The PDK used here is IHP SG13G2 with a modified .lib file: the timing, capacitance and power values were changed, while the .lef, .gds and wire RC files are unchanged. All results below are for the modified .lib, and differ from what the original PDK gives.

`config.mk`:
```
export PLATFORM = ihp-sg13g2
export DESIGN_NAME = uart_rx
export DESIGN_NICKNAME = d
export VERILOG_FILES = /design/src/rtl/uart_rx.sv
export SDC_FILE = /design/constraint.sdc
export NUM_CORES = 1
export LEC_CHECK = 0
export BUFFER_PORTS_ARGS = -buffer_cell sg13g2_buf_1
export CAP_MARGIN = 30
export CORE_MARGIN = 25
export CORE_UTILIZATION = 42
export CTS_BUF_LIST = sg13g2_buf_16
export DETAILED_ROUTE_END_ITERATION = 6
export GPL_ROUTABILITY_DRIVEN = 0
export LIB_FILES = /design/modified/sg13g2_stdcell_typ_1p20V_25C.lib
export PLACE_DENSITY = 0.62
export REMOVE_ABC_BUFFERS = 1
export SYNTH_ARGS = -nofsm -noshare
export SYNTH_HDL_FRONTEND = slang
export SYNTH_SLANG_ARGS = --single-unit
```
`constraint.sdc`:
```
create_clock -name i_clk -period 2.3 [get_ports i_clk]
set_input_delay 0.345 -clock i_clk [delete_from_list [all_inputs] [get_ports i_clk]]
set_output_delay 0.345 -clock i_clk [all_outputs]
set_load 0.03 [all_outputs]
```
`src/rtl/uart_rx.sv`:
```
// -----------------------------------------------------------------------------
// uart_rx
//
// Serial UART receiver for an 8N1-style link driven by a 16x-oversampled baud
// tick. The asynchronous serial line is brought into the clock domain through
// a two-flop synchronizer. A four-state FSM then locates the start bit and
// samples each data bit at its centre. It evaluates the stop bit and
// delivers the assembled word with a one-cycle done strobe.
//
// Parameters:
//   DATA_BITS  - data bits per frame, received LSB first (default 8)
//   STOP_TICKS - ticks spent in the stop bit (16 = 1, 24 = 1.5, 32 = 2 bits)
//
// Ports:
//   i_clk        in   system clock
//   i_reset      in   asynchronous, active-high reset
//   i_tick       in   one-cycle strobe at 16x the baud rate
//   i_rx         in   serial line, asynchronous to i_clk, idles high
//   o_data       out  last received word, held until the next frame completes
//   o_rx_done    out  one-cycle pulse when a frame completes
//   o_frame_err  out  stop bit was sampled low on the last completed frame
// -----------------------------------------------------------------------------
module uart_rx #(
  parameter int DATA_BITS  = 8,
  parameter int STOP_TICKS = 16
) (
  input  logic                 i_clk,
  input  logic                 i_reset,
  input  logic                 i_tick,
  input  logic                 i_rx,
  output logic [DATA_BITS-1:0] o_data,
  output logic                 o_rx_done,
  output logic                 o_frame_err
);

  // The bit counter needs at least one bit, even for a 1-bit data word.
  localparam int NW = (DATA_BITS > 1) ? $clog2(DATA_BITS) : 1;

  localparam logic [4:0]    S_START_MID = 5'd7;
  localparam logic [4:0]    S_BIT_END   = 5'd15;
  localparam logic [4:0]    S_STOP_END  = 5'(STOP_TICKS - 1);
  localparam logic [NW-1:0] N_LAST      = NW'(DATA_BITS - 1);

  typedef enum logic [1:0] {
    IDLE,
    START,
    DATA,
    STOP
  } state_t;

  // ---------------------------------------------------------------------------
  // Input synchronizer. Both flops reset high so that a reset does not create
  // a phantom falling edge (the line idles high).
  // ---------------------------------------------------------------------------
  logic rx_meta_reg;
  logic rx_s;

  always_ff @(posedge i_clk or posedge i_reset) begin
    if (i_reset) begin
      rx_meta_reg <= 1'b1;
      rx_s        <= 1'b1;
    end else begin
      rx_meta_reg <= i_rx;
      rx_s        <= rx_meta_reg;
    end
  end

  // ---------------------------------------------------------------------------
  // Receiver state
  // ---------------------------------------------------------------------------
  state_t                 state_reg, state_next;
  logic [4:0]             s_reg, s_next;        // oversampling tick counter
  logic [NW-1:0]          n_reg, n_next;        // data bit counter
  logic [DATA_BITS-1:0]   b_reg, b_next;        // shift register
  logic [DATA_BITS-1:0]   data_reg, data_next;
  logic                   done_reg, done_next;
  logic                   ferr_reg, ferr_next;

  // New bit enters at the MSB and the word moves towards the LSB, so after
  // DATA_BITS shifts the first-received bit sits in bit 0. Built as a
  // concatenation so it also works for a 1-bit data word.
  logic [DATA_BITS:0]     shift_in;
  assign shift_in = {rx_s, b_reg};

  always_ff @(posedge i_clk or posedge i_reset) begin
    if (i_reset) begin
      state_reg <= IDLE;
      s_reg     <= '0;
      n_reg     <= '0;
      b_reg     <= '0;
      data_reg  <= '0;
      done_reg  <= 1'b0;
      ferr_reg  <= 1'b0;
    end else begin
      state_reg <= state_next;
      s_reg     <= s_next;
      n_reg     <= n_next;
      b_reg     <= b_next;
      data_reg  <= data_next;
      done_reg  <= done_next;
      ferr_reg  <= ferr_next;
    end
  end

  // ---------------------------------------------------------------------------
  // Next-state logic. Everything except the IDLE->START transition only moves
  // on a tick. The done strobe defaults low so it lasts exactly one cycle.
  // ---------------------------------------------------------------------------
  always_comb begin
    state_next = state_reg;
    s_next     = s_reg;
    n_next     = n_reg;
    b_next     = b_reg;
    data_next  = data_reg;
    done_next  = 1'b0;
    ferr_next  = ferr_reg;

    unique case (state_reg)
      IDLE: begin
        // Start detection does not wait for a tick. A tick arriving in the
        // same cycle is not counted, because s is cleared here.
        if (!rx_s) begin
          state_next = START;
          s_next     = '0;
        end
      end

      START: begin
        if (i_tick) begin
          if (s_reg == S_START_MID) begin
            // Mid start bit: a line that is high again was only a glitch.
            if (!rx_s) begin
              state_next = DATA;
              s_next     = '0;
              n_next     = '0;
            end else begin
              state_next = IDLE;
            end
          end else begin
            s_next = s_reg + 5'd1;
          end
        end
      end

      DATA: begin
        if (i_tick) begin
          if (s_reg == S_BIT_END) begin
            // 16 ticks after the previous sample point: a bit centre.
            s_next = '0;
            b_next = shift_in[DATA_BITS:1];
            if (n_reg == N_LAST) begin
              state_next = STOP;
            end else begin
              n_next = n_reg + NW'(1);
            end
          end else begin
            s_next = s_reg + 5'd1;
          end
        end
      end

      STOP: begin
        if (i_tick) begin
          if (s_reg == S_STOP_END) begin
            // A bad stop bit still delivers the word and only flags it.
            data_next  = b_reg;
            ferr_next  = ~rx_s;
            done_next  = 1'b1;
            state_next = IDLE;
          end else begin
            s_next = s_reg + 5'd1;
          end
        end
      end

      default: begin
        state_next = IDLE;
      end
    endcase
  end

  assign o_data      = data_reg;
  assign o_rx_done   = done_reg;
  assign o_frame_err = ferr_reg;

endmodule

```
`ihp-sg13g2_excerpts/config.mk`:
```
# Excerpt of ihp-sg13g2/config.mk
# The design's config.mk overrides what is set with ?=.
export DONT_USE_CELLS += \
sg13g2_lgcp_1 \
sg13g2_sighold \
sg13g2_slgcp_1 \
sg13g2_dfrbp_2
export IO_PLACER_V ?= Metal2
export IO_PLACER_H ?= Metal3
export CORE_MARGIN ?= 17.5
export PLACE_DENSITY ?= 0.65
export MIN_ROUTING_LAYER    ?= Metal2
export MAX_ROUTING_LAYER    ?= Metal5
```
`ihp-sg13g2_excerpts/tech.lef`:
```
# Excerpt of ihp-sg13g2/lef/sg13g2_tech.lef
LAYER Metal2
  TYPE ROUTING ;
  DIRECTION VERTICAL ;
  PITCH 0.48 ;
  WIDTH 0.20 ;
END Metal2
LAYER Metal3
  TYPE ROUTING ;
  DIRECTION HORIZONTAL ;
  PITCH 0.42 ;
  WIDTH 0.20 ;
END Metal3
LAYER Metal4
  TYPE ROUTING ;
  DIRECTION VERTICAL ;
  PITCH 0.48 ;
  WIDTH 0.20 ;
END Metal4
LAYER Metal5
  TYPE ROUTING ;
  DIRECTION HORIZONTAL ;
  PITCH 0.42 ;
  WIDTH 0.20 ;
END Metal5
# Excerpt of ihp-sg13g2/lef/sg13g2_stdcell.lef
SITE CoreSite
  CLASS CORE ;
  SIZE 0.48 BY 3.78 ;
END CoreSite
```
`ihp-sg13g2_excerpts/setRC.tcl`:
```
# Excerpt of ihp-sg13g2/setRC.tcl
# kohm/um and pF/um, for estimates until the routed wires are extracted.
set_layer_rc -layer Metal2 -resistance 2.53519E-03 -capacitance 1.69121E-04
set_layer_rc -layer Metal3 -resistance 1.54329E-03 -capacitance 1.82832E-04
set_layer_rc -layer Metal4 -resistance 6.31424E-04 -capacitance 1.66454E-04
set_layer_rc -layer Metal5 -resistance 6.84051E-04 -capacitance 8.57431E-05
set_wire_rc -signal -resistance 2.07259E-03 -capacitance 1.73072E-04
set_wire_rc -clock -resistance 2.48603E-03 -capacitance 1.44812E-04
```
`ihp-sg13g2_excerpts/modified/cells.lib`:
```
/* modified .lib (not the original values) */
/* An excerpt, not the whole library; the values are the modified ones that the flow read. It holds,
   for a selection of cell families, the type with the most total area after synthesis of the first
   run. It also covers part of the worst setup path after layout of the first run. Delay tables are
   given for some arcs of that path, cut to the rows and columns near its slews and loads. Of an
   arc's conditions, only those that set its delay on the path are kept. The other tables are
   samples, cut to their first index points. Everything else is left out. */
/* /design/modified/sg13g2_stdcell_typ_1p20V_25C.lib (modified) */
library (sg13g2_stdcell_typ_1p20V_25C) {
  delay_model : table_lookup;
  capacitive_load_unit (1,pf);
  leakage_power_unit : "1pW";
  time_unit : "1ns";
  voltage_unit : "1V";
  nom_voltage : 1.2;
  power_lut_template (POWER_7x7ds1) {
    variable_1 : input_transition_time;
    variable_2 : total_output_net_capacitance;
  }
  lu_table_template (TIMING_DELAY_7x7ds1) {
    variable_1 : input_net_transition;
    variable_2 : total_output_net_capacitance;
  }
  power_lut_template (passive_POWER_7x1ds1) {
    variable_1 : input_transition_time;
  }
  cell (sg13g2_a21oi_1) {
    area : 9.072;
    cell_leakage_power : 89.2921;
    pin (Y) {
      direction : "output";
      function : "!((A1*A2)+B1)";
      timing () {
        related_pin : "A1";
        timing_sense : negative_unate;
        timing_type : combinational;
        cell_rise (TIMING_DELAY_7x7ds1) {
          index_1 ("0.0186, 0.0966");
          index_2 ("0.001, 0.0234, 0.039");
          values ( \
            "0.0633288, 0.241249, 0.362794", \
            "0.0980745, 0.285069, 0.407186" \
          );
        }
      }
    }
    pin (A1) {
      direction : "input";
      capacitance : 0.00328517;
    }
    pin (A2) {
      direction : "input";
      capacitance : 0.00332394;
    }
    pin (B1) {
      direction : "input";
      capacitance : 0.00313734;
    }
  }
  cell (sg13g2_and2_1) {
    area : 9.072;
    cell_leakage_power : 144.491;
    pin (X) {
      direction : "output";
      function : "(A*B)";
      timing () {
        related_pin : "A";
        timing_sense : positive_unate;
        timing_type : combinational;
        cell_rise (TIMING_DELAY_7x7ds1) {
          index_1 ("0.0186, 0.0966, 0.174");
          index_2 ("0.001, 0.0234, 0.039");
          values ( \
            "0.105413, 0.21478, 0.284268", \
            "0.156595, 0.26751, 0.336876", \
            "0.190181, 0.30241, 0.372136" \
          );
        }
      }
    }
    pin (A) {
      direction : "input";
      capacitance : 0.00279682;
    }
    pin (B) {
      direction : "input";
      capacitance : 0.00278973;
    }
  }
  cell (sg13g2_buf_1) {
    area : 7.2576;
    pin (X) {
      direction : "output";
      function : "A";
      timing () {
        related_pin : "A";
        timing_sense : positive_unate;
        timing_type : combinational;
        cell_rise (TIMING_DELAY_7x7ds1) {
          index_1 ("0.3294, 0.6408, 1.263");
          index_2 ("0.001, 0.0234, 0.039");
          values ( \
            "0.219298, 0.334462, 0.406207", \
            "0.283892, 0.410863, 0.481993", \
            "0.370856, 0.520034, 0.591035" \
          );
        }
      }
    }
    pin (A) {
      direction : "input";
      capacitance : 0.00187861;
    }
  }
  cell (sg13g2_buf_8) {
    area : 23.5872;
    cell_leakage_power : 387.906;
    pin (X) {
      direction : "output";
      function : "A";
    }
    pin (A) {
      direction : "input";
      capacitance : 0.0071096;
    }
  }
  cell (sg13g2_dfrbpq_1) {
    area : 48.9888;
    cell_leakage_power : 372.677;
    pin (Q) {
      direction : "output";
      function : "IQ";
      timing () {
        related_pin : "CLK";
        timing_sense : non_unate;
        timing_type : rising_edge;
        cell_rise (TIMING_DELAY_7x7ds1) {
          index_1 ("0.0186, 0.0966, 0.174");
          index_2 ("0.001, 0.0234, 0.039");
          values ( \
            "0.193827, 0.274729, 0.328441", \
            "0.240415, 0.32203, 0.375886", \
            "0.272244, 0.35371, 0.407552" \
          );
        }
      }
    }
    pin (CLK) {
      direction : "input";
      capacitance : 0.00246502;
      internal_power () {
        rise_power (passive_POWER_7x1ds1) {
          index_1 ("0.0186, 0.0966");
          values ( \
            "0.00950025, 0.00916803" \
          );
        }
      }
    }
    pin (D) {
      direction : "input";
      capacitance : 0.00126346;
    }
    pin (RESET_B) {
      direction : "input";
      capacitance : 0.00452713;
    }
    ff (IQ,IQN) {
      clear : "RESET_B'";
      clocked_on : "CLK";
      next_state : "D";
    }
  }
  cell (sg13g2_inv_1) {
    area : 5.4432;
    cell_leakage_power : 64.2633;
    pin (Y) {
      direction : "output";
      function : "!(A)";
      timing () {
        related_pin : "A";
        timing_sense : negative_unate;
        timing_type : combinational;
        cell_rise (TIMING_DELAY_7x7ds1) {
          index_1 ("0.0186, 0.0966");
          index_2 ("0.001, 0.0234");
          values ( \
            "0.0370165, 0.152814", \
            "0.0717001, 0.229282" \
          );
        }
      }
    }
    pin (A) {
      direction : "input";
      capacitance : 0.00252336;
    }
  }
  cell (sg13g2_mux2_1) {
    area : 18.144;
    cell_leakage_power : 270.973;
    pin (X) {
      direction : "output";
      function : "(!S*A0)+(S*A1)";
      timing () {
        related_pin : "S";
        timing_sense : negative_unate;
        timing_type : combinational;
        when : "(A0 * !A1)";
        cell_fall (TIMING_DELAY_7x7ds1) {
          index_1 ("0.0966, 0.174, 0.3294");
          index_2 ("0.001, 0.0234");
          values ( \
            "0.307866, 0.426015", \
            "0.345946, 0.463884", \
            "0.40057, 0.518676" \
          );
        }
      }
      internal_power () {
        related_pin : "S";
        rise_power (POWER_7x7ds1) {
          index_1 ("0.0186, 0.0966");
          index_2 ("0.001, 0.0234, 0.039");
          values ( \
            "0.00771525, 0.00803876, 0.00806214", \
            "0.00763762, 0.00794472, 0.00799436" \
          );
        }
      }
    }
    pin (A0) {
      direction : "input";
      capacitance : 0.00294738;
    }
    pin (A1) {
      direction : "input";
      capacitance : 0.00305769;
    }
    pin (S) {
      direction : "input";
      capacitance : 0.00535333;
    }
  }
  cell (sg13g2_nand2_1) {
    area : 7.2576;
    cell_leakage_power : 66.6214;
    pin (Y) {
      direction : "output";
      function : "!(A*B)";
    }
    pin (A) {
      direction : "input";
      capacitance : 0.00320338;
    }
    pin (B) {
      direction : "input";
      capacitance : 0.00330571;
    }
  }
  cell (sg13g2_nand3b_1) {
    area : 12.7008;
    pin (Y) {
      direction : "output";
      function : "!(!A_N*B*C)";
      timing () {
        related_pin : "B";
        timing_sense : negative_unate;
        timing_type : combinational;
        cell_fall (TIMING_DELAY_7x7ds1) {
          index_1 ("0.0966, 0.174, 0.3294");
          index_2 ("0.001, 0.0234");
          values ( \
            "0.122352, 0.341168", \
            "0.148004, 0.38813", \
            "0.183143, 0.469187" \
          );
        }
      }
    }
    pin (A_N) {
      direction : "input";
      capacitance : 0.00246704;
    }
    pin (B) {
      direction : "input";
      capacitance : 0.00330013;
    }
    pin (C) {
      direction : "input";
      capacitance : 0.00331872;
    }
  }
  cell (sg13g2_nor3_1) {
    area : 9.072;
    cell_leakage_power : 57.0505;
    pin (Y) {
      direction : "output";
      function : "!(A+B+C)";
    }
    pin (A) {
      direction : "input";
      capacitance : 0.00289054;
    }
    pin (B) {
      direction : "input";
      capacitance : 0.00290137;
    }
    pin (C) {
      direction : "input";
      capacitance : 0.00278281;
    }
  }
  cell (sg13g2_nor4_1) {
    area : 10.8864;
    pin (Y) {
      direction : "output";
      function : "!(A+B+C+D)";
      timing () {
        related_pin : "D";
        timing_sense : negative_unate;
        timing_type : combinational;
        cell_rise (TIMING_DELAY_7x7ds1) {
          index_1 ("0.0966, 0.174, 0.3294");
          index_2 ("0.001, 0.0234");
          values ( \
            "0.171375, 0.655426", \
            "0.205379, 0.703939", \
            "0.25459, 0.807172" \
          );
        }
      }
    }
    pin (A) {
      direction : "input";
      capacitance : 0.00286728;
    }
    pin (B) {
      direction : "input";
      capacitance : 0.00288288;
    }
    pin (C) {
      direction : "input";
      capacitance : 0.00285344;
    }
    pin (D) {
      direction : "input";
      capacitance : 0.00271929;
    }
  }
  cell (sg13g2_o21ai_1) {
    area : 9.072;
    cell_leakage_power : 81.0496;
    pin (Y) {
      direction : "output";
      function : "!((A1+A2)*B1)";
      timing () {
        related_pin : "A1";
        timing_sense : negative_unate;
        timing_type : combinational;
        cell_rise (TIMING_DELAY_7x7ds1) {
          index_1 ("0.0186, 0.0966, 0.174");
          index_2 ("0.001, 0.0234, 0.039");
          values ( \
            "0.113631, 0.380166, 0.562673", \
            "0.162092, 0.435254, 0.618242", \
            "0.193603, 0.4824, 0.666058" \
          );
        }
      }
      internal_power () {
        related_pin : "B1";
        rise_power (POWER_7x7ds1) {
          index_1 ("0.0186, 0.0966, 0.174");
          index_2 ("0.001, 0.0234, 0.039");
          values ( \
            "0.00172614, 0.00224959, 0.00224182", \
            "0.00156982, 0.00200902, 0.00204874", \
            "0.00172095, 0.00186158, 0.00200056" \
          );
        }
      }
    }
    pin (A1) {
      direction : "input";
      capacitance : 0.00343898;
    }
    pin (A2) {
      direction : "input";
      capacitance : 0.00340741;
    }
    pin (B1) {
      direction : "input";
      capacitance : 0.00327382;
    }
  }
  cell (sg13g2_or2_1) {
    area : 9.072;
    cell_leakage_power : 85.0223;
    pin (X) {
      direction : "output";
      function : "(A+B)";
      timing () {
        related_pin : "A";
        timing_sense : positive_unate;
        timing_type : combinational;
        cell_rise (TIMING_DELAY_7x7ds1) {
          index_1 ("0.0186, 0.0966");
          index_2 ("0.001, 0.0234, 0.039");
          values ( \
            "0.0975144, 0.21165, 0.286789", \
            "0.161808, 0.276848, 0.352079" \
          );
        }
      }
    }
    pin (A) {
      direction : "input";
      capacitance : 0.00207375;
    }
    pin (B) {
      direction : "input";
      capacitance : 0.00192958;
    }
  }
}
```
The following results are with the modified .lib, not the original.
# Word level (Yosys, flattened, before mapping)
# Index checks and enable logic that the tools add are counted.
dict set report op_classes {
  eq_ne 17
  n_reduce_logical 7
  n_mux 28
  n_bitwise 1
  n_addsub 2
}
# op count
set op_table {}
lappend op_table {{$mux W5} 7}
lappend op_table {{$ne A2 B2 Y1 const B} 11}
lappend op_table {{$pmux W5 S4} 1}
lappend op_table {{$mux W2} 9}
lappend op_table {{$mux W3} 6}
lappend op_table {{$pmux W2 S4} 1}
lappend op_table {{$reduce_and A8 Y1} 1}
lappend op_table {{$reduce_and A7 Y1} 1}
lappend op_table {{$pmux W3 S2} 1}
lappend op_table {{$reduce_and A3 Y1} 2}
lappend op_table {{$add A5 B1 Y5 const B} 1}
lappend op_table {{$eq A5 B3 Y1 const B} 1}
lappend op_table {{$eq A5 B4 Y1 const B} 1}
lappend op_table {{$eq A2 B2 Y1 const B} 2}
lappend op_table {{$reduce_and A4 Y1} 1}
lappend op_table {{$add A3 B1 Y3 const B} 1}
lappend op_table {{$eq A3 B3 Y1 const B} 1}
lappend op_table {{$mux W1} 3}
lappend op_table {{$eq A2 B1 Y1 const B} 1}
lappend op_table {{$logic_not A2 Y1} 1}
lappend op_table {{$reduce_bool A2 Y1} 1}
lappend op_table {{$not A1 Y1} 1}
dict set report totals {
  ff_bits 30
  in_bits 4
}

# Longest topological paths before layout
# Gate-level depths: netlist of the first run.
dict set report logic_depth {
  depth_word 5
  depth_mapped 6
  mapped_depth_nobuf 4
}

# Least setup slack after synthesis of the first run
# Ideal clock, no wire load.
dict set report synth_timing {
  kind {input to register}
  from {input port i_tick}
  to {register b_reg[6]}
  t_required_ns 2.138
  path_stages 5
  t_arrival_ns 1.648
  slack_ns 0.490
  path_cell_list {buf_8 nand3b_1 nor4_2 buf_8 mux2_1}
}
dict set report synth_between {
  elab_chain_cells 1
}
# item line_no
set synth_rtl {}
lappend synth_rtl {{start, declared} 29} ;# input logic i_tick,
lappend synth_rtl {{$reduce_and A3 Y1 (no line)} n/a}
lappend synth_rtl {{end signal, assigned} 98} ;# b_reg <= b_next;
lappend synth_rtl {{end, declared} 74} ;# logic [DATA_BITS-1:0] b_reg, b_next;
# Every way passes these cells.
# A chain may end at the register's enable or synchronous reset.

# Worst setup path after layout of the first run
dict set report layout_timing {
  from {register s_reg[3]}
  to {register data_reg[6], in the netlist o_data[6]}
}
dict set report layout_between {
  elab_chain_cells 2
}
# item line_no
set layout_rtl {}
lappend layout_rtl {{start, declared} 72} ;# logic [4:0] s_reg, s_next;
lappend layout_rtl {{start signal, assigned} 96} ;# s_reg <= s_next;
lappend layout_rtl {{$eq A5 B4 Y1} 164} ;# if (s_reg == S_STOP_END) begin
lappend layout_rtl {{$reduce_and A3 Y1 (no line)} n/a}
lappend layout_rtl {{end signal, assigned} 99} ;# data_reg <= data_next;
lappend layout_rtl {{end, declared} 75} ;# logic [DATA_BITS-1:0] data_reg, data_next;
# Every way passes these cells.

# The excerpt's cells in the synthesized netlist of the first run
# cell count total_area_um2
set synth_cells_by_type {}
lappend synth_cells_by_type {dfrbpq_1 30 1469.7}
lappend synth_cells_by_type {mux2_1 16 290.3}
lappend synth_cells_by_type {o21ai_1 12 108.9}
lappend synth_cells_by_type {a21oi_1 11 99.8}
lappend synth_cells_by_type {buf_8 3 70.8}
lappend synth_cells_by_type {inv_1 11 59.9}
lappend synth_cells_by_type {nor3_1 6 54.4}
lappend synth_cells_by_type {nand2_1 5 36.3}
lappend synth_cells_by_type {or2_1 3 27.2}
lappend synth_cells_by_type {buf_1 3 21.8}
lappend synth_cells_by_type {nor4_1 2 21.8}
lappend synth_cells_by_type {nand3b_1 1 12.7}
lappend synth_cells_by_type {and2_1 1 9.1}
lappend synth_cells_by_type {{types not in the excerpt (9)} 30 328.4}
lappend synth_cells_by_type {total 134 2610.9}

# Worst setup path after layout of the first run, arc by arc
# With extracted wires. A load is pins plus wire; the timer also models wire resistance, so a delay can differ from the table's value at that load.
dict set report layout_path_start {
  kind {register to register}
  launch_clock_arrival_ns 0.2633
}
# cell pins edge_in_out wire_delay_in_ns input_transition_ns load_pF cell_delay_ns out_arrival_ns
set layout_path_arcs {}
lappend layout_path_arcs {dfrbpq_1 CLK->Q rise->rise 0.0000 0.0331 0.0331 0.3166 0.5799}
lappend layout_path_arcs {nand3b_1 B->Y rise->fall 0.0005 0.1731 0.0216 0.3684 0.9488}
lappend layout_path_arcs {nor4_1 D->Y fall->rise 0.0003 0.3201 0.0101 0.4740 1.4230}
lappend layout_path_arcs {buf_1 A->X rise->rise 0.0001 0.4657 0.0342 0.4170 1.8401}
lappend layout_path_arcs {mux2_1 S->X rise->fall 0.0004 0.2423 0.0057 0.3946 2.2351}
dict set report layout_path_end {
  t_arrival_ns 2.2352
  t_required_ns 2.4038
  slack_ns 0.1686
}

The following results are with the modified .lib, not the original.
==> summary.md, run 1 <==
| Metric | Value |
|---|---|
| Die ar. | `around 17,000 um2` |
| Setup CP Type | `flop to flop` |
| Part of the power in registers | `0.358` |
| CTS Hold Bufs | `0` |
| LEAKAGE | `140 nW` |
| Fraction of layout cells with a size suffix above 1 | `0.0659` |
| Iter 0 DRT Violations | `48` |
| Max-fanout violation count | `0` |
| DP Area | `2720 um2` |
| Syn avg cell area | `a little under 20 um2` |
| Syn Inst Count | `134` |
| Sw Share | `0.124` |
| Net switching power figure | `0.220 mW` |
| Clk pwr share | `0.602` |
| Routed Antenna Nets | `0` |
| Drt pass-1 iters | `4` |
| Max cap viols | `0` |
| Final Instance Area | `3140 um2` |
| Vias post-DR | `1,045` |
| TritonCTS Sinks | `30` |
| H-Tree Depth | `3` |
| Dpl ws | `0.107 ns` |
| Slew HR | `0.809` |
| Number of tapcells | `0` |
| Worst Clk Skew | `0.00190 ns` |
| HPWL after DPL | `3000 um` |
| Antenna violations before repair | `0` |
| Port buffer count | `13` |
| DRT Wirelength | `3930 um` |
| CTS root buf | `buf_16` |
| Area grow syn2layout | `20.2%` |
| Metal3 WL | `1800 um` |
| Vias per std cell | `6.26` |
| CTS tree | `built` |
| Die X | `129 um` |
| Largest net degree at the start of global routing | `9` |
| Flops & latches, synth | `30` |
| Status | `finished, final reports clean` |
| Setup WS post-layout | `roughly 0.17 ns` |
| Wire length of the first global-routing pass | `6680 um` |
| Fillers | `329` |
| Clock Latency Late Sink | `about 0.26 ns` |
| Metal4 WL post-DR | `75 um` |
| Global route total overflow | `0` |
| Critical Path Source Type | `flop` |
| Critical Path RT | `2.40 ns` |
| Routed wire length per instance | `between 20 and 25 um` |
| I/O pin total | `14` |
| RSZ-0062 raised after global routing | `false` |
| Transition time at the pin with the least slew margin | `0.479 ns` |
| CP Capture Type | `flop` |
| Final nets | `171` |
| DR DRC count | `0` |
| Arrival time worst endpoint | `2.24 ns` |
| Total CTS buffers | `9` |
| Period minus WS final | `2.13 ns` |
| Setup bufs post-CTS | `0` |
| Internal Power | `roughly 1.6 mW` |
| VDD IR max | `0.00393 V` |
| Sequential area share after synthesis | `0.563` |
| Pwr Density | `roughly 570 nW/um2` |
| Mapped Area | `roughly 2600 um2` |
| Combinational power share | `0.040` |
| Vias in the first global route | `1,129` |
| Initial Utilization | `0.441` |
| Max Fclk | `around 470 MHz` |
| YS warnings | `1` |
| Final Hold Vio Count | `0` |
| Die H | `129 um` |
| Rows | `20` |
| CORE AREA | `between 5000 and 6000 um2` |
| Slew Limit Fails | `0` |
| Worst hold path class | `input pin to flop` |
| Clock tree buffer depth | `2` |
| # setup viols final | `0` |
| Gr usage total | `0.0369` |
| Critical-path maximum fanout | `7` |
| Synth cell types | `22` |
| Period utilization | `0.927` |
| # diodes | `0` |
| Metal2 Wirelength | `2060 um` |
| Post-cts repair resize count | `0` |
| Clock slew at reported path FFs | `around 0.030 ns` |
==> layout by cell type, fill, tap and decap left out <==
| master | Yosys | routed |
|---|---|---|
| dfrbpq_1 | 30 | 30 |
| a21o_1 | 7 | 7 |
| inv_1 | 11 | 13 |
| buf_16 | 0 | 9 |
| nor3_1 | 6 | 6 |
| nor4_1 | 2 | 2 |
| nor2b_1 | 2 | 2 |
| a221oi_1 | 2 | 2 |
| buf_1 | 3 | 29 |
| nand2b_1 | 3 | 3 |
| o21ai_1 | 12 | 12 |
| nand3b_1 | 1 | 1 |
| and2_1 | 1 | 1 |
| a21oi_1 | 11 | 11 |
| or3_1 | 2 | 2 |
| or2_1 | 3 | 3 |
| nand3_1 | 4 | 4 |
| nand2_1 | 5 | 5 |
| nor2_1 | 7 | 7 |
| mux2_1 | 16 | 16 |
| nor4_2 | 2 | 2 |
==> stage by stage <==
stage / total power, mW / TNS [ns] / hold slack, ns / utilization / std cells
floorplan: 0.686 / -9.40 / 0.228 / - / 127
global placement: 0.709 / 0 / 0.231 / 0.460 / 156
detailed placement: 0.711 / 0 / 0.240 / 0.460 / 156
CTS: 1.79 / 0 / 0.236 / 0.531 / 167
global route: 1.82 / 0 / 0.246 / 0.531 / 167
finish: 1.77 / 0 / 0.247 / 0.531 / 167
==> power groups by stage <==
stage	sequential, mW	combinational (mW)	clock, mW
finish	0.635	0.0703	1.07
global route	0.638	0.0786	1.10
CTS	0.635	0.0703	1.08
detailed placement	0.640	0.0708	0
global placement	0.641	0.0675	0
floorplan	0.638	0.0480	0
==> worst paths after layout <==
check                               to         from  slack (ns)  cells after the start
max                          o_data[6]     s_reg[3]        0.17                      4
min reg2reg                       rx_s  rx_meta_reg        0.25                      0
max reg2reg                  o_data[6]     s_reg[3]        0.17                      4
min                        rx_meta_reg         i_rx        0.25                      2
max in group asynchronous     s_reg[1]      i_reset        1.24                      3
min in group asynchronous    o_data[7]      i_reset        0.61                      2
==> cell usage after synthesis <==
master / number / area, um2
dfrbpq_1: 30 / 1470
mux2_1: 16 / 290
o21ai_1: 12 / 109
a21oi_1: 11 / 99.8
inv_1: 11 / 59.9
a21o_1: 7 / 88.9
nor2_1: 7 / 50.8
nor3_1: 6 / 54.4
nand2_1: 5 / 36.3
nand3_1: 4 / 36.3
buf_1: 3 / 21.8
buf_8: 3 / 70.8
nand2b_1: 3 / 27.2
or2_1: 3 / 27.2
a221oi_1: 2 / 29.0
nor2b_1: 2 / 18.1
nor4_1: 2 / 21.8
nor4_2: 2 / 43.5
or3_1: 2 / 25.4
and2_1: 1 / 9.07
buf_2: 1 / 9.07
nand3b_1: 1 / 12.7
==> area by class of cell <==
cell class	instances	area [um2]	share of cell area
Clock inverter	2	10.9	0.00347
Sequential cell	30	1470	0.468
Multi-Input combinational cell	86	980	0.312
Clock buffer	9	408	0.130
Inverter	11	59.9	0.0191
Timing Repair Buffer	29	210	0.0671
==> cells by family (layout without fill, tap and decap cells) <==
logic type | after synthesis | after routing | synth area share
flip-flops | 30 | 30 | 0.563
buffers and inverters | 18 | 51 | 0.0618
multiplexers | 16 | 16 | 0.111
AND/OR/NAND/NOR | 38 | 38 | 0.139
AO/OA/AOI/OAI | 32 | 32 | 0.125
==> layer usage <==
metal,share of wire,track usage,vias up
Metal1,-,-,558
Metal2,0.52,0.0907,460
Metal3,0.46,0.0604,27
Metal4,0.019,0,0
Metal5,0,0,-
==> critical path, cell delays in order, from the launching register on <==
cell      delay, ns
dfrbpq_1       0.32
nand3b_1       0.37
nor4_1         0.47
buf_1          0.42
mux2_1         0.39
Note: power is estimated with default switching activity, not from simulation.
==> run 2: changes to the inputs <==
Settings changed: ABC_AREA set to 1.
Clock period 2.3 ns to 2.2 ns, I/O delays scaled along.
The following results are with the modified .lib, not the original.
==> run 2 against run 1 <==
Critical path depth grew 3; register-to-register slack is essentially flat; synthesized area grew 0.76%; clock-buffer cell count is the same; global-route usage is essentially flat; combinational power grew to 3.6 times the previous value; non-clock buffer count shrank 6; flip-flop and latch count is the same; power grew 18%; largest cell class unchanged; largest power group unchanged.
==> summary.md, run 2 <==
| Metric | Value |
|---|---|
| Net switching power figure | `0.371 mW (+68%)` |
| Reg2reg path depth | `7 (+3)` |
| GR Layer Usage Metal4 | `0 (unchanged)` |
| Critical Path Most Common Cell | `nand3_1` |
| VDD IR max | `0.00523 V (+33%)` |
| Multi-input gate area | `943 um2 (-3.7%)` |
| Syn avg cell area | `15.3 um2 (-21%)` |
| Critical Path Max Stage Delay | `0.34 ns (-0.13 ns)` |
| CP Capture Type | `flop` |
| Commonest non-fill, non-tap cell in the layout | `nand2_1` |
| # diodes | `0 (unchanged)` |
| LEAKAGE | `141 nW (+0.30%)` |
| Worst hold path class | `input pin to flop` |
| Cell accounting for the most synthesized area | `dfrbpq_1` |
| GR Util Metal2 | `0.0984 (+0.00770)` |
| Yosys top cell area share | `0.559 (-0.00426)` |
| DR DRC count | `0 (unchanged)` |
| Main synth FF type | `dfrbpq_1` |
| Critical Path Source Type | `flop` |
| Critical Path, Cell by Cell | `nand2_2, nor2b_2, nand3_1, inv_2, nand3_1, buf_1, o21ai_1` |
| Final nets | `205 (+20%)` |
| Routed wire length per instance | `19.4 um (-18%)` |
| Slew Limit Fails | `0 (unchanged)` |
| Initial Utilization | `0.445 (+0.00337)` |
| Final Hold Vio Count | `0 (unchanged)` |
| Most frequent cells in the layout | `nand2_1 (47), dfrbpq_1 (30), inv_1 (24)` |
| Antenna violations before repair | `0 (unchanged)` |
| Final hold slack | `0.239 ns (-0.00844 ns)` |
| Critical path's slowest cell | `buf_1` |
| Total CTS buffers | `9 (unchanged)` |
| Worst Hold Depth | `2 (unchanged)` |
| Clock tree buffer depth | `2 (unchanged)` |
| Port buffer count | `13 (unchanged)` |
| Die X | `129 um (+0.23%)` |
| DP Area | `2710 um2 (-0.47%)` |
| Setup CP Type | `flop to flop` |
| Tot Pwr | `2.10 mW (+18%)` |
| CTS root buf | `buf_16` |
| Fraction of layout cells with a size suffix above 1 | `0.0746 (+0.00876)` |
| DRT Wirelength | `3900 um (-0.79%)` |
| Transition time at the pin with the least slew margin | `0.387 ns (-0.0912 ns)` |
| Largest net degree at the start of global routing | `9 (unchanged)` |
| DP Cell Count | `190 (+22%)` |
| Fin Setup TNS | `0 ns (unchanged)` |
| Critical-path maximum fanout | `8 (+1)` |
| Fillers | `334 (+1.5%)` |
| Buf/Inv on CP | `2 (+1)` |
| Routed Antenna Nets | `0 (unchanged)` |
| Clock Latency Late Sink | `0.27 ns (about the same)` |
| Cell family with most CP delay | `simple AND/OR/NAND/NOR gates` |
| Post-layout util | `0.530 (-0.000920)` |
| Area grow syn2layout | `19.1%` |
| Mapped Area | `2630 um2 (+0.76%)` |
| Clock slew at reported path FFs | `0.04 ns (about the same)` |
| Global route total overflow | `0 (unchanged)` |
| Syn Inst Count | `172 (+28%)` |
| Wire length of the first global-routing pass | `6560 um (-1.8%)` |
| Period minus WS final | `2.02 ns (-0.107 ns)` |
| Number of tapcells | `0 (unchanged)` |
| # setup viols final | `0 (unchanged)` |
| Metal3 Usage GRT | `0.0545 (-0.00590)` |
| I/O pin total | `14 (unchanged)` |
| Max-fanout violation count | `0 (unchanged)` |
| Vias in the first global route | `1,154 (+2.2%)` |
| TritonCTS Sinks | `30 (unchanged)` |
| Most numerous cell in the Yosys netlist | `nand2_1` |
| Top cells by area, synth | `dfrbpq_1 (56%), nand2_1 (13%), a21oi_1 (4.8%), inv_1 (4.6%), nor2_1 (3.9%)` |
| CORE AREA | `5910 um2 (unchanged)` |
| R2R Path Start | `s_reg[1]` |
| Part of the power in registers | `0.346 (-0.012)` |
| Vias per std cell | `5.65 (-9.8%)` |
| Rows | `20 (unchanged)` |
| Drt pass-1 iters | `4 (unchanged)` |
| Die H | `129 um (+0.23%)` |
| Fin cells | `201 (+20%)` |
| Flops & latches, synth | `30 (unchanged)` |
| Critical Path RT | `2.26 ns (-0.14 ns)` |
| WP depth | `7 (+3)` |
| Clk pwr share | `0.534 (-0.068)` |
| Hold path startpoint | `i_rx` |
| Internal Power | `1.73 mW (+11%)` |
| YS warnings | `1 (unchanged)` |
| Period utilization | `0.920 (-0.00643)` |
| Die ar. | `16,700 um2 (+0.47%)` |
| CTS Hold Bufs | `0 (unchanged)` |
| Synth cell types | `20 (-9.1%)` |
| Worst Clk Skew | `0.00195 ns (+0.0000537 ns)` |
| Synth cell count leaders | `nand2_1 (47), dfrbpq_1 (30), inv_1 (22), a21oi_1 (14), nor2_1 (14)` |
| Reg area | `1470 um2 (unchanged)` |
| Status | `finished, final reports clean` |
| Final Instance Area | `3130 um2 (-0.17%)` |
| Sequential area share after synthesis | `0.559 (-0.00426)` |
| Combinational power share | `0.120 (+0.080)` |
| HPWL after DPL | `3020 um (+0.62%)` |
| Max Fclk | `494 MHz (+5.3%)` |
| Crit Reg-Reg Endpoint | `o_data[4]` |
| Sw Share | `0.177 (+0.0528)` |
| Max cap viols | `0 (unchanged)` |
| Hold Crit Endpoint | `rx_meta_reg` |
| Setup WS post-layout | `0.175 ns (+0.00682 ns)` |
| Vias post-DR | `1,135 (+8.6%)` |
| Arrival time worst endpoint | `2.09 ns (-0.15 ns)` |
| Gr usage total | `0.0369 (about the same)` |
| RSZ-0062 raised after global routing | `true` |
| Slew HR | `0.845 (+0.0364)` |
| Reg2reg setup slack | `0.18 ns (about the same)` |
| Pwr Density | `669 nW/um2 (+18%)` |
| CTS tree | `built` |
| H-Tree Depth | `3 (unchanged)` |
| Iter 0 DRT Violations | `86 (+79%)` |
| Dpl ws | `0.218 ns (+0.111 ns)` |
| Grt peak-use layer | `Metal2` |
run 2: cell count changes in the layout (fill, tap and decap cells not counted), moves of 3 or more:
cell	before	now
inv_1	13	24
nand3_1	4	11
nor2_1	7	14
buf_1	29	23
or2_1	3	0
nand2_1	5	47
nor3_1	6	2
mux2_1	16	0
a21oi_1	11	14
a21o_1	7	0
run 2: metal layers:
metal | routed length, um | vias to the layer above
Metal1 | - | 626
Metal2 | 2210 | 484
Metal3 | 1600 | 25
Metal4 | 86 | 0
Metal5 | 0 | -
run 2: timing repair:
action	4_1_cts	5_1_grt
endpoints found under the hold margin	0	0
setup endpoints to repair	0	5
setup buffers	0	0
resized for setup	0	1
run 2: power groups by stage:
stage          sequential (mW)  clock, mW  combinational, mW
2_1_floorplan            0.724          0              0.196
3_3_place_gp             0.729          0              0.239
3_5_place_dp             0.731          0              0.250
4_1_cts                  0.726       1.13              0.248
5_1_grt                  0.734       1.15              0.295
6_report                 0.727       1.12              0.251
run 2: logic make-up (layout without fill, tap and decap cells):
| logic type | Yosys count | after routing | synth area share |
|---|---|---|---|
| AO/OA/AOI/OAI | 26 | 26 | 0.0903 |
| flip-flops | 30 | 30 | 0.559 |
| AND/OR/NAND/NOR | 85 | 85 | 0.254 |
| XOR/XNOR | 2 | 2 | 0.0110 |
| buffers and inverters | 29 | 58 | 0.0855 |
run 2: layout make-up:
cell class | count | area share
sequential | 30 | 0.469
multi-input combinational | 113 | 0.301
clock buffer | 9 | 0.130
timing repair buffer | 23 | 0.0533
inverter | 24 | 0.0428
clock inverter | 2 | 0.00347
run 2: worst max-delay path by stage:
stage | startpoint | to | slack (ns)
final | s_reg[1] | o_data[4] | 0.18
after global routing | s_reg[0] | o_data[4] | -0.03
after detailed placement | s_reg[1] | o_data[0] | 0.22
after CTS | s_reg[1] | o_data[4] | 0.17
after floorplan | s_reg[1] | b_reg[7] | -0.02
after global placement | s_reg[1] | o_data[6] | 0.25
==> run 3: changes to the inputs <==
Settings changed: ABC_AREA 1 to unset, CORE_UTILIZATION 42 to 41, PLACE_DENSITY 0.62 to 0.61.
The following results are with the modified .lib, not the original.
==> run 3 against run 2 <==
Utilization is 0.12 points higher; final area rose by 1.4%; critical path type unchanged; power is 11% lower; routed wire length increased by 1.0%; largest cell class unchanged; combinational power fell by 70%; clock power about the same; sequential power is 8.7% lower; worst setup slack improved by 0.020 ns; clock skew is 0.0010 ns lower; sequential share of layout area shrank 0.67 points; non-clock buffer count up 9; flip-flop and latch count unchanged.
==> summary.md, run 3 (same netlist as run 1, synthesis figures left out) <==
| Metric | Value |
|---|---|
| CTS Hold Bufs | `0 (unchanged)` |
| Clock slew at reported path FFs | `0.03 ns (about the same)` |
| Vias per std cell | `6.20 (+9.8%)` |
| H-Tree Depth | `3 (unchanged)` |
| CORE AREA | `5990 um2 (+1.2%)` |
| Fraction of layout cells with a size suffix above 1 | `0.0941 (+0.0195)` |
| Initial Utilization | `0.436 (-0.00872)` |
| DRT Wirelength | `3940 um (+1.0%)` |
| Status | `finished, final reports clean` |
| Commonest non-fill, non-tap cell in the layout | `dfrbpq_1` |
| Multi-input gate area | `991 um2 (+5.0%)` |
| Setup WS post-layout | `0.196 ns (+0.0203 ns)` |
| Fin cells | `170 (-15%)` |
| HPWL after DPL | `2940 um (-2.5%)` |
| CTS tree | `built` |
| DP Area | `2720 um2 (+0.60%)` |
| Worst Hold Depth | `2 (unchanged)` |
| Die ar. | `16,800 um2 (+1.0%)` |
| Largest net degree at the start of global routing | `9 (unchanged)` |
| Port buffer count | `13 (unchanged)` |
| Arrival time worst endpoint | `2.12 ns (+0.03 ns)` |
| Critical Path Source Type | `flop` |
| Worst hold path class | `input pin to flop` |
| Post-layout util | `0.531 (+0.00115)` |
| Final nets | `174 (-15%)` |
| Fillers | `310 (-7.2%)` |
| Max-fanout violation count | `0 (unchanged)` |
| Fin Setup TNS | `0 ns (unchanged)` |
| Hold path startpoint | `i_rx` |
| Reg2reg setup slack | `0.20 ns (+0.02 ns)` |
| Wire length of the first global-routing pass | `6780 um (+3.4%)` |
| Clock tree buffer depth | `2 (unchanged)` |
| Drt pass-1 iters | `4 (unchanged)` |
| Critical-path maximum fanout | `6 (-2)` |
| Slew Limit Fails | `0 (unchanged)` |
| Routed wire length per instance | `23.2 um (+19%)` |
| Vias in the first global route | `1,120 (-2.9%)` |
| Die X | `130 um (+0.51%)` |
| Rows | `20 (unchanged)` |
| Crit Reg-Reg Endpoint | `s_reg[4]` |
| CTS root buf | `buf_16` |
| VDD IR max | `0.00503 V (-3.9%)` |
| Gr usage total | `0.0358 (-0.00114)` |
| R2R Path Start | `s_reg[0]` |
| Reg2reg path depth | `6 (-1)` |
| Dpl ws | `0.137 ns (-0.0809 ns)` |
| Slew HR | `0.860 (+0.0148)` |
| TritonCTS Sinks | `30 (unchanged)` |
| Final Instance Area | `3180 um2 (+1.4%)` |
| Max cap viols | `0 (unchanged)` |
| Area grow syn2layout | `21.8%` |
| CP Capture Type | `flop` |
| Antenna violations before repair | `0 (unchanged)` |
| # setup viols final | `0 (unchanged)` |
| Most frequent cells in the layout | `dfrbpq_1 (30), buf_1 (28), mux2_1 (16)` |
| Critical Path RT | `2.32 ns (+0.06 ns)` |
| Transition time at the pin with the least slew margin | `0.350 ns (-0.0372 ns)` |
| DR DRC count | `0 (unchanged)` |
| Max Fclk | `499 MHz (+1.0%)` |
| Die H | `130 um (+0.51%)` |
| Total CTS buffers | `9 (unchanged)` |
| Clock Latency Late Sink | `0.27 ns (about the same)` |
| Vias post-DR | `1,054 (-7.1%)` |
| Global route total overflow | `0 (unchanged)` |
| Pwr Density | `584 nW/um2 (-13%)` |
| Setup CP Type | `flop to flop` |
| DP Cell Count | `156 (-18%)` |
| Final hold slack | `0.236 ns (-0.00245 ns)` |
| I/O pin total | `14 (unchanged)` |
| Number of tapcells | `0 (unchanged)` |
| Iter 0 DRT Violations | `49 (-43%)` |
| Hold Crit Endpoint | `rx_meta_reg` |
| # diodes | `0 (unchanged)` |
| Tot Pwr | `1.86 mW (-11%)` |
| Final Hold Vio Count | `0 (unchanged)` |
| LEAKAGE | `146 nW (+3.7%)` |
| Period minus WS final | `2.00 ns (-0.0203 ns)` |
| Period utilization | `0.911 (-0.00921)` |
| RSZ-0062 raised after global routing | `true` |
| Worst Clk Skew | `0.000934 ns (-0.00102 ns)` |
| Reg area | `1470 um2 (unchanged)` |
| Routed Antenna Nets | `0 (unchanged)` |
run 3: cell type report:
type                            count  share of cell area
Inverter                           11              0.0188
Multi-Input combinational cell     86               0.312
Clock buffer                        9               0.128
Timing Repair Buffer               32              0.0753
Sequential cell                    30               0.462
Clock inverter                      2             0.00342
run 3: per-layer routing:
metal	global-route usage	wire, um	up-vias
Metal1	-	-	564
Metal2	0.0952	2230	476
Metal3	0.0526	1670	14
Metal4	0	45	0
Metal5	0	0	-
run 3: power breakdown:
part / internal, mW / switching, mW
logic: 0.0326 / 0.0421
clock network: 0.947 / 0.170
registers: 0.646 / 0.0183
run 3: worst max-delay path: stages, from the launching register on:
cell and delay [ns]:
dfrbpq_1 0.28, nand3_1 0.37, buf_1 0.30, buf_1 0.24
or3_1 0.28, o21ai_1 0.18, a21o_1 0.20
run 3: worst max path at each step:
stage / depth (start not counted) / startpoint / slack (ns) / end
5_1_grt: 6 / s_reg[0] / -0.005 / s_reg[4]
6_report: 6 / s_reg[0] / 0.20 / s_reg[4]
3_3_place_gp: 5 / s_reg[0] / 0.17 / n_reg[1]
2_1_floorplan: 3 / s_reg[0] / -0.85 / o_data[0]
4_1_cts: 5 / s_reg[0] / 0.08 / n_reg[1]
3_5_place_dp: 5 / s_reg[0] / 0.14 / n_reg[1]
run 3: repair_timing:
| item | CTS | global route |
|---|---|---|
| endpoints found under the setup margin | 0 | 15 |
| setup buffers | 0 | 3 |
| resized for setup | 0 | 2 |
| endpoints found under the hold margin | 0 | 0 |
